**src/rtl/regfile_dump.sv**
```systemverilog
// Stalls the CPU on request and streams the current instruction word followed by
// registers FIRST_REG..LAST_REG over a valid/ready port.
module regfile_dump #(
  parameter int unsigned XLEN      = 32,
  parameter int unsigned NUM_REGS  = 32,
  parameter int unsigned FIRST_REG = 1,
  parameter int unsigned LAST_REG  = 5,
  localparam int unsigned AW       = $clog2(NUM_REGS)
) (
  input  logic            clk,
  input  logic            reset_n,
  input  logic            dump_req,
  output logic            cpu_halt,
  input  logic            halt_ack,
  input  logic [XLEN-1:0] inst_in,
  output logic [AW-1:0]   rf_raddr,
  input  logic [XLEN-1:0] rf_rdata,
  output logic            out_valid,
  input  logic            out_ready,
  output logic [XLEN-1:0] out_data,
  output logic [AW-1:0]   out_index,
  output logic            out_is_inst,
  output logic            out_last,
  output logic            busy,
  output logic            dump_done
);

  typedef enum logic [2:0] {
    IDLE,
    HALT_WAIT,
    SEND,
    LOAD,
    DONE
  } state_e;

  state_e            state_q, state_d;
  logic [AW-1:0]     reg_q, reg_d;
  logic [AW-1:0]     rf_raddr_q, rf_raddr_d;
  logic [XLEN-1:0]   out_data_q, out_data_d;
  logic [AW-1:0]     out_index_q, out_index_d;
  logic              out_valid_q, out_valid_d;
  logic              out_is_inst_q, out_is_inst_d;
  logic              out_last_q, out_last_d;
  logic              cpu_halt_q, cpu_halt_d;
  logic              busy_q, busy_d;
  logic              dump_done_q, dump_done_d;

  // State and registered outputs
  always_ff @(posedge clk or negedge reset_n) begin
    if (!reset_n) begin
      state_q       <= IDLE;
      reg_q         <= '0;
      rf_raddr_q    <= '0;
      out_data_q    <= '0;
      out_index_q   <= '0;
      out_valid_q   <= 1'b0;
      out_is_inst_q <= 1'b0;
      out_last_q    <= 1'b0;
      cpu_halt_q    <= 1'b0;
      busy_q        <= 1'b0;
      dump_done_q   <= 1'b0;
    end else begin
      state_q       <= state_d;
      reg_q         <= reg_d;
      rf_raddr_q    <= rf_raddr_d;
      out_data_q    <= out_data_d;
      out_index_q   <= out_index_d;
      out_valid_q   <= out_valid_d;
      out_is_inst_q <= out_is_inst_d;
      out_last_q    <= out_last_d;
      cpu_halt_q    <= cpu_halt_d;
      busy_q        <= busy_d;
      dump_done_q   <= dump_done_d;
    end
  end

  // Next state; beat fields hold unless loaded or handshaken
  always_comb begin
    state_d       = state_q;
    reg_d         = reg_q;
    out_data_d    = out_data_q;
    out_index_d   = out_index_q;
    out_valid_d   = out_valid_q;
    out_is_inst_d = out_is_inst_q;
    out_last_d    = out_last_q;

    case (state_q)
      IDLE: begin
        if (dump_req) state_d = HALT_WAIT;
      end
      HALT_WAIT: begin
        if (halt_ack) begin
          state_d       = SEND;
          out_data_d    = inst_in;
          out_index_d   = '0;
          out_is_inst_d = 1'b1;
          out_last_d    = 1'b0;
          out_valid_d   = 1'b1;
          reg_d         = AW'(FIRST_REG);
        end
      end
      SEND: begin
        if (out_valid_q && out_ready) begin
          out_valid_d = 1'b0;
          state_d     = out_last_q ? DONE : LOAD;
        end
      end
      LOAD: begin
        // x0 is architecturally zero whatever the read port returns
        out_data_d    = (rf_raddr_q == '0) ? '0 : rf_rdata;
        out_index_d   = rf_raddr_q;
        out_is_inst_d = 1'b0;
        out_last_d    = (rf_raddr_q == AW'(LAST_REG));
        out_valid_d   = 1'b1;
        reg_d         = reg_q + AW'(1);
        state_d       = SEND;
      end
      DONE: begin
        state_d = IDLE;
      end
      default: begin
        state_d = IDLE;
      end
    endcase

    cpu_halt_d  = (state_d != IDLE);
    busy_d      = (state_d != IDLE);
    dump_done_d = (state_d == DONE);
    rf_raddr_d  = (state_d == LOAD) ? reg_q : '0;
  end

  assign cpu_halt    = cpu_halt_q;
  assign busy        = busy_q;
  assign dump_done   = dump_done_q;
  assign rf_raddr    = rf_raddr_q;
  assign out_valid   = out_valid_q;
  assign out_data    = out_data_q;
  assign out_index   = out_index_q;
  assign out_is_inst = out_is_inst_q;
  assign out_last    = out_last_q;

endmodule

```
**config.mk**
```make
export PLATFORM = asap7
export DESIGN_NAME = regfile_dump
export DESIGN_NICKNAME = d
export VERILOG_FILES = /design/src/rtl/regfile_dump.sv
export SDC_FILE = /design/constraint.sdc
export NUM_CORES = 1
export LEC_CHECK = 0
export BUFFER_PORTS_ARGS = -buffer_cell BUFx4_ASAP7_75t_R
export CAP_MARGIN = 40
export CORE_ASPECT_RATIO = 1.75
export CORE_MARGIN = 1
export CORE_UTILIZATION = 54
export CORNER = BC
export DETAILED_ROUTE_END_ITERATION = 12
export PLACE_DENSITY = 0.86
export SYNTH_ARGS = -nofsm -noshare
export SYNTH_HDL_FRONTEND = slang
export SYNTH_SLANG_ARGS = --single-unit
```
**constraint.sdc**
```tcl
# times in ps, capacitances in fF
create_clock -name clk -period 270 [get_ports clk]
set_input_delay 13.5 -clock clk [delete_from_list [all_inputs] [get_ports clk]]
set_output_delay 13.5 -clock clk [all_outputs]
set_load 10 [all_outputs]
```
Word-level counts from Yosys, hierarchy flattened
Cells that the tools add are included.
{"block": "totals", "regBits": 55, "in_bits": 69, "output_inout_bits": 48, "word_cells": 46}
{"block": "op_classes", "add_sub_neg": 1, "n_eq_ne": 8, "muxes": 19, "reduce_logical": 8}
{"op": "$mux 32", "count": 2}
{"op": "$pmux 32 s2", "count": 1}
{"op": "$pmux 5 s2", "count": 2}
{"op": "$mux 5", "count": 3}
{"op": "$mux 3", "count": 4}
{"op": "$pmux 3 s4", "count": 1}
{"op": "$eq 3x2->1 const B", "count": 3}
{"op": "$reduce_bool 3->1", "count": 2}
{"op": "$add 5x1->5 const B", "count": 1}
{"op": "$eq 5x3->1 const B", "count": 1}
{"op": "$logic_not 5->1", "count": 1}
{"op": "$ne 2x2->1 const B", "count": 2}
{"op": "$pmux 1 s2", "count": 2}
{"op": "$eq 3x1->1 const B", "count": 1}
{"op": "$eq 3x3->1 const B", "count": 1}
{"op": "$logic_not 3->1", "count": 1}
{"op": "$mux 1", "count": 3}
{"op": "$pmux 1 s3", "count": 1}
{"op": "$reduce_and 3->1", "count": 1}
{"op": "$reduce_and 2->1", "count": 1}
{"op": "$reduce_bool 2->1", "count": 1}
{"op": "$logic_and 1x1->1", "count": 1}

Depth between registers and ports, before layout
Gate-level depths: netlist of run 1.
{"block": "depth", "ltp_word": 5, "mapped_depth": 6, "ltp_nobuf": 4}

Worst setup path after synthesis of run 1
Ideal clock, no wire load.
{"block": "synth_timing", "kind": "reg-to-reg", "startpoint": "register rf_raddr_q[1], in the netlist rf_raddr[1]", "endpoint": "register out_data_q[10], in the netlist out_data[10]", "setup_ps": 5.2, "arrival_time_ps": 167.4, "required_time_ps": 264.8, "setup_slack_ps": 97.4, "stages_incl_launch_ff": 6, "synth_period_minus_slack_ps": 172.6, "path_cell_list": "DFFASRHQNx1 > INVx2 > OR5x1 > BUFx3 > AO32x1 > OA21x2"}
{"block": "synth_via", "elab_chain_len": 3}
{"element": "start: declaration", "line_no": "38", "source": "logic [AW-1:0] rf_raddr_q, rf_raddr_d;"}
{"element": "start signal: assignment", "line_no": "65", "source": "rf_raddr_q <= rf_raddr_d;"}
{"element": "$logic_not 5->1", "line_no": "110", "source": "out_data_d = (rf_raddr_q == '0) ? '0 : rf_rdata;"}
{"element": "$mux 32", "line_no": "110"}
{"element": "$pmux 32 s2", "line_no": "87", "source": "case (state_q)"}
{"element": "end signal: assignment", "line_no": "66", "source": "out_data_q <= out_data_d;"}
{"element": "end: declaration", "line_no": "39", "source": "logic [XLEN-1:0] out_data_q, out_data_d;"}
No other way between the ends.
A chain may end at the register's enable or synchronous reset.

Worst setup path in the final report of run 1
{"block": "layout_timing", "startpoint": "register state_q[0]", "endpoint": "register out_data_q[0], in the netlist out_data[0]"}
{"block": "layout_via", "elab_chain_len": 3, "word_cells_on_any_way": 6, "cone_classes": "eq/ne: 3; mux: 1; reduce/logical: 2"}
{"element": "start: declaration", "line_no": "36", "source": "state_e state_q, state_d;"}
{"element": "start signal: assignment", "line_no": "63", "source": "state_q <= state_d;"}
{"element": "$eq 3x1->1 / $eq 3x2->1 (equally long branches)", "line_no": "87"}
{"element": "$ne 2x2->1 (no line) / $reduce_bool 2->1 (equally long branches)"}
{"element": "$reduce_and 2->1 (no line)"}
Several ways; a longest one is shown, not always the timed one.

==> metrics.txt, run 1 <==
# TYPE chip_impl_metric gauge
chip_impl_metric{name="die_w",unit="um"} 8.47
chip_impl_metric{name="ff2ff_setup_slack",unit="ps"} 54
chip_impl_metric{name="design_power_total",unit="W"} 0.00169
chip_impl_metric{name="post-dp-hpwl",unit="um"} 696
chip_impl_info{name="synth.top_cells.by_count",value="DFFASRHQNx1_ASAP7_75t_R, INVx1_ASAP7_75t_R, AO32x1_ASAP7_75t_R"} 1
chip_impl_info{name="end_of_the_worst_register_to_register_path",value="out_data[0]$_DFFE_PN0P_"} 1
chip_impl_metric{name="largest_net_degree_at_the_start_of_global_routing",unit=""} 40
chip_impl_info{name="synth.largest_area_cell",value="DFFASRHQNx1_ASAP7_75t_R"} 1
chip_impl_metric{name="finClkSkew",unit="ps"} 2.83
chip_impl_metric{name="number_of_slew_limit_violations_in_the_final_report",unit=""} 0
chip_impl_metric{name="final_setup_fails",unit=""} 0
chip_impl_info{name="cts_root_buffer",value="BUFx4_ASAP7_75t_R"} 1
chip_impl_metric{name="syn_avg_cell_area",unit="um2"} 0.144
chip_impl_info{name="startpoint_type",value="register"} 1
chip_impl_metric{name="path_max_fanout",unit=""} 18
chip_impl_metric{name="layout-drive-gt1-share",unit="%"} 46.4
chip_impl_metric{name="cts_num_sinks",unit=""} 54
chip_impl_metric{name="synth_cell_type_count",unit=""} 24
chip_impl_metric{name="crit_buf_inv",unit=""} 2
chip_impl_info{name="r2r_start",value="state_q[0]$_DFF_PN0_"} 1
chip_impl_metric{name="synth-async-reset-ratio",unit="%"} 100
chip_impl_info{name="critical_path.startpoint",value="state_q[0]$_DFF_PN0_"} 1
chip_impl_metric{name="tritoncts.num_buffers",unit=""} 5
chip_impl_metric{name="yosys_register_bits",unit=""} 54
chip_impl_metric{name="cts_post_setup_buffers_inserted",unit=""} 0
chip_impl_metric{name="worst-endpoint-arrival",unit="ps"} 247
chip_impl_metric{name="p_leak",unit="nW"} 30.2
chip_impl_info{name="end_kind",value="register"} 1
chip_impl_metric{name="grt_pass1_wl",unit="um"} 1560
chip_impl_metric{name="drt_pass1_iterations",unit=""} 3
chip_impl_metric{name="cts_buffer_depth",unit=""} 2
chip_impl_metric{name="worstHoldPathCells",unit=""} 3
chip_impl_info{name="hp-class",value="primary input to register"} 1
chip_impl_metric{name="grt_pass1_vias",unit=""} 3317
chip_impl_metric{name="drtAntennaViolNets",unit=""} 0
chip_impl_metric{name="max-cap-violations",unit=""} 0
chip_impl_metric{name="start_util",unit="%"} 55.7
chip_impl_info{name="setup.worst_path.class",value="register to register"} 1
chip_impl_info{name="yosys_most_used_dff",value="DFFASRHQNx1_ASAP7_75t_R"} 1
chip_impl_metric{name="flow.area_growth_from_synthesis",unit="%"} 48.4
chip_impl_metric{name="die_h",unit="um"} 13.3
chip_impl_metric{name="post-synth-top-area-fraction",unit="%"} 51.7
chip_impl_metric{name="number_of_warnings_reported_in_the_yosys_synthesis_log",unit=""} 1
chip_impl_metric{name="grt_overflow_total",unit=""} 0
chip_impl_metric{name="post-route-period-util",unit="%"} 80.1
chip_impl_info{name="hold_path.startpoint",value="rf_rdata[8]"} 1
chip_impl_metric{name="cp.required",unit="ps"} 301
chip_impl_metric{name="max_freq",unit="GHz"} 4.63
chip_impl_metric{name="min_cycle_time_layout",unit="ps"} 216
chip_impl_info{name="run_status",value="complete, no violations"} 1
chip_impl_metric{name="vias",unit=""} 3421
chip_impl_metric{name="track_usage",unit="%"} 10.9
chip_impl_info{name="cp_slowest_cell",value="DFFASRHQNx1_ASAP7_75t_R"} 1
chip_impl_metric{name="clkLatencyLatePin",unit="ps"} 44
chip_impl_metric{name="detail_route.vias_per_cell",unit=""} 6.15
chip_impl_metric{name="detail_route.iter0.violations",unit=""} 62
chip_impl_metric{name="syn_inst",unit=""} 275
chip_impl_metric{name="timing_hold_violations_final",unit=""} 0
chip_impl_info{name="critical-path-top-delay-family",value="flip-flops"} 1
chip_impl_info{name="post_synth_main_area_contributors",value="DFFASRHQNx1_ASAP7_75t_R, AO32x1_ASAP7_75t_R, OA21x2_ASAP7_75t_R"} 1
chip_impl_metric{name="power.density_cell_area",unit="nW/um2"} 28800
chip_impl_metric{name="place.port_buffers",unit=""} 116
chip_impl_metric{name="remaining_drc_errors",unit=""} 0
chip_impl_metric{name="vdd_drop_max",unit="uV"} 7460
chip_impl_info{name="crit_path_cell_trace",value="INVx1 -> AND3x1 -> BUFx6f -> AO32x1 -> OA21x2"} 1
chip_impl_metric{name="reg2regPathDepth",unit=""} 5
chip_impl_info{name="holdPathEnd",value="out_data[8]$_DFFE_PN0P_"} 1
chip_impl_metric{name="max_stage_delay",unit="ps"} 63
chip_impl_metric{name="timing_worst_slew_pin_value",unit="ps"} 100
chip_impl_metric{name="core.rowCount",unit=""} 41
chip_impl_metric{name="sequential_to_total_area_share_from_yosys_stat",unit="%"} 51.7
chip_impl_metric{name="tns",unit="ps"} 0
chip_impl_info{name="rsz_0062_raised_after_global_routing",value="no"} 1
chip_impl_metric{name="final_net_count",unit=""} 542
chip_impl_metric{name="clk_pin_slew_worst_paths",unit="ps"} 22
chip_impl_metric{name="die-area",unit="um2"} 113
chip_impl_metric{name="slew-limit-headroom",unit="%"} 68.7
chip_impl_info{name="cts_tree",value="done"} 1
chip_impl_metric{name="filler_cell_count",unit=""} 329
chip_impl_metric{name="ios",unit=""} 117
chip_impl_metric{name="cts.htree.levels",unit=""} 2
chip_impl_metric{name="routed_wl",unit="um"} 987
chip_impl_metric{name="post_synth_instance_area",unit="um2"} 39.6
chip_impl_metric{name="antenna_cells_inserted",unit=""} 0
chip_impl_metric{name="design.core.area",unit="um2"} 71.1
chip_impl_metric{name="wl_per_cell",unit="um"} 1.78
chip_impl_info{name="post-synth-top-count-cell",value="DFFASRHQNx1_ASAP7_75t_R"} 1
chip_impl_metric{name="globalplace.congestion",unit=""} 0.550
[power breakdown]
group	total (W)	internal [W]	switching (W)	leakage (nW)
clock	0.000174	0.0000776	0.0000964	0.734
sequential	0.000540	0.000440	0.0000996	6.13
combinational	0.000978	0.000405	0.000573	23.3
total	0.00169	0.000923	0.000769	30.2
[cells by family (layout without fill, tap and decap cells)]
family	Yosys count	count (layout)	synth area share, %
flops	54	54	51.7
simple gates	57	57	12.8
other cells	1	54	0.110
buf+inv	74	220	10.6
compound gates	89	89	24.8
[cell usage in the layout, fill, tap and decap left out]
cell and count:
BUFx3_ASAP7_75t_R 2, AO211x2_ASAP7_75t_R 1, NOR2x1_ASAP7_75t_R 6, INVx2_ASAP7_75t_R 5, OA21x2_ASAP7_75t_R 36, INVx5_ASAP7_75t_R 1, AOI21x1_ASAP7_75t_R 2, NAND2x1_ASAP7_75t_R 34
OR2x2_ASAP7_75t_R 2, DFFASRHQNx1_ASAP7_75t_R 54, OA211x2_ASAP7_75t_R 4, BUFx6f_ASAP7_75t_R 3, BUFx12_ASAP7_75t_R 1, INVx4_ASAP7_75t_R 1, OAI21x1_ASAP7_75t_R 4, BUFx2_ASAP7_75t_R 41
OR3x1_ASAP7_75t_R 4, OR4x1_ASAP7_75t_R 1, AO21x1_ASAP7_75t_R 5, BUFx4_ASAP7_75t_R 121, OR5x1_ASAP7_75t_R 2, TIEHIx1_ASAP7_75t_R 54, AND4x1_ASAP7_75t_R 1, AO32x1_ASAP7_75t_R 37
INVx1_ASAP7_75t_R 45, AND2x2_ASAP7_75t_R 2, AND3x1_ASAP7_75t_R 5
[state kept, by name, summed over array words and instances, names as in the netlist]
register	cells
busy	1
dump_done	1
out_data	32
out_index	5
out_is_inst	1
out_last	1
out_valid	1
reg_q	5
rf_raddr	5
state_q	2
[tightest hold or removal path, cell delays in order]
cell and delay [ps]:
BUFx4_ASAP7_75t_R 15, AO32x1_ASAP7_75t_R 15, OA21x2_ASAP7_75t_R 16
[per-stage QoR]
stage / std cells / worst slack, ps / hold WS (ps) / cell area (um2) / util, %
2_1_floorplan: 328 / 97.4 / -3.40 / 41.9 / -
3_3_place_gp: 508 / 67.3 / 34.6 / 54.9 / 77.2
3_5_place_dp: 508 / 61.7 / 32.2 / 54.9 / 77.2
4_1_cts: 552 / 58.3 / 0.286 / 58.5 / 82.2
5_1_grt: 556 / 52.0 / 0.00288 / 58.8 / 82.6
6_report: 556 / 53.8 / 1.64 / 58.8 / 82.6
[layout make-up]
type	instances	area (um2)	share of cell area, %
Clock buffer	7	0.816	1.39
Sequential cell	54	20.5	34.8
Clock inverter	1	0.102	0.174
Inverter	51	2.35	4.00
Multi-Input combinational cell	146	14.9	25.4
Timing Repair Buffer	161	15.4	26.2
Tie cell	54	2.36	4.02
Tap cell	82	2.39	4.07
[worst max path at each step]
stage,slack (ps),cells after the start,to
floorplan,97,5,out_data[10]$_DFFE_PN0P_
global placement,67,5,out_data[0]$_DFFE_PN0P_
detailed placement,62,5,out_data[5]$_DFFE_PN0P_
CTS,58,5,out_data[0]$_DFFE_PN0P_
global route,52,5,out_data[7]$_DFFE_PN0P_
finish,54,5,out_data[0]$_DFFE_PN0P_
[metal layers]
layer,global-route usage (%),wire [um],up-vias
M1,-,-,1278
M2,21.7,267,1770
M3,23.3,530,295
M4,3.27,116,78
M5,5.26,73,0
M6,0,0,0
M7,0,0,-
[timing repair]
| action | in CTS | in global routing |
|---|---|---|
| gates resized for setup | 0 | 0 |
| hold buffers | 36 | 4 |
| hold endpoints to repair | 87 | 4 |
No activity file was read; power rests on OpenSTA's default activity.
==> inputs of run 2 (changes only) <==
--- a/config.mk
+++ b/config.mk
@@ -9,10 +9,10 @@
 export CAP_MARGIN = 40
 export CORE_ASPECT_RATIO = 1.75
 export CORE_MARGIN = 1
-export CORE_UTILIZATION = 54
+export CORE_UTILIZATION = 51
 export CORNER = BC
 export DETAILED_ROUTE_END_ITERATION = 12
-export PLACE_DENSITY = 0.86
+export PLACE_DENSITY = 0.82
 export SYNTH_ARGS = -nofsm -noshare
 export SYNTH_HDL_FRONTEND = slang
 export SYNTH_SLANG_ARGS = --single-unit
==> constraint.sdc (replaced) <==
# times in ps, capacitances in fF
create_clock -name clk -period 200 [get_ports clk]
set_input_delay 10 -clock clk [delete_from_list [all_inputs] [get_ports clk]]
set_output_delay 10 -clock clk [all_outputs]
set_load 10 [all_outputs]
==> run 2 against run 1 <==
Compared with the run above:
- sequential power rose by 34%
- core utilization shrank 0.20 points
- setup slack lost 48 ps
- clock power grew 36%
- sequential cell count did not move
- largest cell class unchanged
- first-iteration DRC count up 19%
- combinational power up 37%
- critical path depth grew 1
- hold slack gained 4.2 ps
- critical path type unchanged
==> metrics.txt, run 2 (synthesis results as in run 1) <==
# TYPE chip_impl_metric gauge
chip_impl_info{name="run_status",value="complete, no violations"} 1
chip_impl_metric{name="clkLatencyLatePin",unit="ps"} 45
chip_impl_info{name="commonest_non_fill_non_tap_cell_in_the_layout",value="BUFx4_ASAP7_75t_R"} 1
chip_impl_metric{name="routed_wl",unit="um"} 1030
chip_impl_metric{name="cts.htree.levels",unit=""} 2
chip_impl_metric{name="gr-usage-m4",unit="%"} 2.71
chip_impl_metric{name="m3_wirelength",unit="um"} 578
chip_impl_info{name="hold_path.startpoint",value="halt_ack"} 1
chip_impl_info{name="cts_tree",value="done"} 1
chip_impl_metric{name="post-route-period-util",unit="%"} 96.9
chip_impl_metric{name="largest_register_ffs",unit=""} 32
chip_impl_metric{name="final_design_area_no_fill",unit="um2"} 61.6
chip_impl_metric{name="worstHoldPathCells",unit=""} 4
chip_impl_info{name="cts_root_buffer",value="BUFx4_ASAP7_75t_R"} 1
chip_impl_metric{name="timing_hold_violations_final",unit=""} 0
chip_impl_metric{name="grt_pass1_vias",unit=""} 3525
chip_impl_metric{name="detail_route.vias_per_cell",unit=""} 6.04
chip_impl_info{name="critical_path.startpoint",value="rf_raddr[1]$_DFF_PN0_"} 1
chip_impl_metric{name="ctsHoldBuffers",unit=""} 70
chip_impl_metric{name="utilization",unit="%"} 82.4
chip_impl_info{name="rsz_0062_raised_after_global_routing",value="no"} 1
chip_impl_metric{name="max_freq",unit="GHz"} 5.16
chip_impl_metric{name="vias",unit=""} 3595
chip_impl_metric{name="clk_pin_slew_worst_paths",unit="ps"} 23
chip_impl_metric{name="core.rowCount",unit=""} 42
chip_impl_metric{name="final_net_count",unit=""} 579
chip_impl_info{name="end_kind",value="register"} 1
chip_impl_metric{name="timing_worst_slew_pin_value",unit="ps"} 189
chip_impl_metric{name="detail_route.iter0.violations",unit=""} 74
chip_impl_info{name="cp_slowest_cell",value="DFFASRHQNx1_ASAP7_75t_R"} 1
chip_impl_metric{name="design.core.area",unit="um2"} 74.7
chip_impl_metric{name="layout-drive-gt1-share",unit="%"} 50.3
chip_impl_metric{name="grt_util_m3",unit="%"} 25.7
chip_impl_metric{name="power.density_cell_area",unit="nW/um2"} 37400
chip_impl_metric{name="cts_post_setup_buffers_inserted",unit=""} 0
chip_impl_metric{name="switching_share",unit="%"} 45.5
chip_impl_metric{name="post-dp-hpwl",unit="um"} 729
chip_impl_metric{name="flow.area_growth_from_synthesis",unit="%"} 55.5
chip_impl_metric{name="max_stage_delay",unit="ps"} 48
chip_impl_metric{name="die_w",unit="um"} 8.66
chip_impl_info{name="grt-busiest-layer",value="M3"} 1
chip_impl_metric{name="drt_pass1_iterations",unit=""} 4
chip_impl_metric{name="wl_per_cell",unit="um"} 1.73
chip_impl_metric{name="ios",unit=""} 117
chip_impl_metric{name="share_comb_of_total_power",unit="%"} 58.4
chip_impl_metric{name="clockPowerShare",unit="%"} 10.3
chip_impl_metric{name="track_usage",unit="%"} 10.8
chip_impl_metric{name="power_switching",unit="W"} 0.00105
chip_impl_metric{name="tritoncts.num_buffers",unit=""} 5
chip_impl_metric{name="remaining_drc_errors",unit=""} 0
chip_impl_metric{name="max-cap-violations",unit=""} 0
chip_impl_metric{name="tns",unit="ps"} 0
chip_impl_metric{name="grtUsagem2",unit="%"} 18.4
chip_impl_metric{name="reg2regPathDepth",unit=""} 6
chip_impl_info{name="layout_common_cells",value="BUFx4_ASAP7_75t_R, BUFx2_ASAP7_75t_R, DFFASRHQNx1_ASAP7_75t_R, TIEHIx1_ASAP7_75t_R, INVx1_ASAP7_75t_R"} 1
chip_impl_metric{name="cp.required",unit="ps"} 241
chip_impl_metric{name="filler_cell_count",unit=""} 369
chip_impl_metric{name="place.port_buffers",unit=""} 116
chip_impl_info{name="setup.worst_path.class",value="register to register"} 1
chip_impl_metric{name="cts_resized",unit=""} 0
chip_impl_metric{name="wl_m4",unit="um"} 84
chip_impl_metric{name="path_max_fanout",unit=""} 32
chip_impl_metric{name="die_h",unit="um"} 13.7
chip_impl_metric{name="cellInternalPower",unit="W"} 0.00126
chip_impl_metric{name="drtAntennaViolNets",unit=""} 0
chip_impl_metric{name="die-area",unit="um2"} 118
chip_impl_metric{name="largest_net_degree_at_the_start_of_global_routing",unit=""} 55
chip_impl_metric{name="vdd_drop_max",unit="uV"} 10400
chip_impl_metric{name="wl_m2",unit="um"} 278
chip_impl_metric{name="antenna_cells_inserted",unit=""} 0
chip_impl_metric{name="grt_pass1_wl",unit="um"} 1620
chip_impl_metric{name="p_leak",unit="nW"} 33.1
chip_impl_metric{name="start_util",unit="%"} 53.0
chip_impl_metric{name="worst-endpoint-arrival",unit="ps"} 234
chip_impl_info{name="startpoint_type",value="register"} 1
chip_impl_metric{name="globalplace.congestion",unit=""} 0.553
chip_impl_metric{name="number_of_slew_limit_violations_in_the_final_report",unit=""} 0
chip_impl_metric{name="share_seq_of_total_power",unit="%"} 31.4
chip_impl_metric{name="grt_overflow_total",unit=""} 0
chip_impl_info{name="crit_path_cell_trace",value="INVx2 -> OR5x1 -> BUFx3 -> AO32x1 -> BUFx2 -> OA21x2"} 1
chip_impl_metric{name="finClkSkew",unit="ps"} 3.75
chip_impl_metric{name="cts_buffer_depth",unit=""} 2
chip_impl_metric{name="placed_cell_area",unit="um2"} 55.5
chip_impl_info{name="hp-class",value="primary input to register"} 1
chip_impl_metric{name="min_cycle_time_layout",unit="ps"} 194
chip_impl_metric{name="final_setup_fails",unit=""} 0
chip_impl_metric{name="cts_num_sinks",unit=""} 54
chip_impl_metric{name="slew-limit-headroom",unit="%"} 41.1
chip_impl_info{name="r2r_start",value="rf_raddr[1]$_DFF_PN0_"} 1
## run 2: worst paths after layout
kind                                                  to  slack (ps)
worst max-delay path            out_data[25]$_DFFE_PN0P_           6
worst min-delay path             out_is_inst$_DFFE_PN0P_           6
worst max register to register  out_data[25]$_DFFE_PN0P_           6
worst min register to register     rf_raddr[4]$_DFF_PN0_          45
max in group asynchronous       out_index[1]$_DFFE_PN0P_         134
min in group asynchronous       out_data[25]$_DFFE_PN0P_          22
## run 2: cell type report
type	count	area [um2]	share of cell area, %
clock buffer	7	0.816	1.33
clock inverter	1	0.102	0.166
inverter	51	2.35	3.81
tie	54	2.36	3.84
multi-input combinational	146	14.9	24.2
tap	84	2.45	3.98
sequential	54	20.5	33.3
timing repair buffer	198	18.1	29.4
## run 2: worst max-delay path, delay by kind of cell (launching register included)
family / cells / cell delay (ps)
buffers and inverters: 3 / 49
flip-flops: 1 / 48
AND/OR/NAND/NOR: 1 / 33
AO/OA/AOI/OAI: 2 / 49
## run 2: metrics by stage
stage / hold WS, ps / instances / power, W / setup slack (ps)
after global placement: 29.5 / 517 / 0.00204 / 33.6
final: 5.79 / 595 / 0.00230 / 6.22
after global routing: 4.62 / 595 / 0.00236 / 4.39
after CTS: 5.01 / 595 / 0.00230 / 14.2
after floorplan: -6.90 / 328 / 0.00169 / 27.4
after detailed placement: 28.5 / 517 / 0.00205 / 30.0
## run 2: routing by layer
layer	part of all wire, %	vias to the layer above
M1	-	1352
M2	27	1890
M3	56	269
M4	8.2	84
M5	8.3	0
M6	0	0
M7	0	-
## run 2: power by group through the flow
stage               Clock [W]  Sequential [W]  Combinational (W)
finish               0.000236        0.000722            0.00134
global route         0.000247        0.000731            0.00138
CTS                  0.000236        0.000722            0.00134
detailed placement          0        0.000733            0.00132
global placement            0        0.000730            0.00131
floorplan                   0        0.000715           0.000975
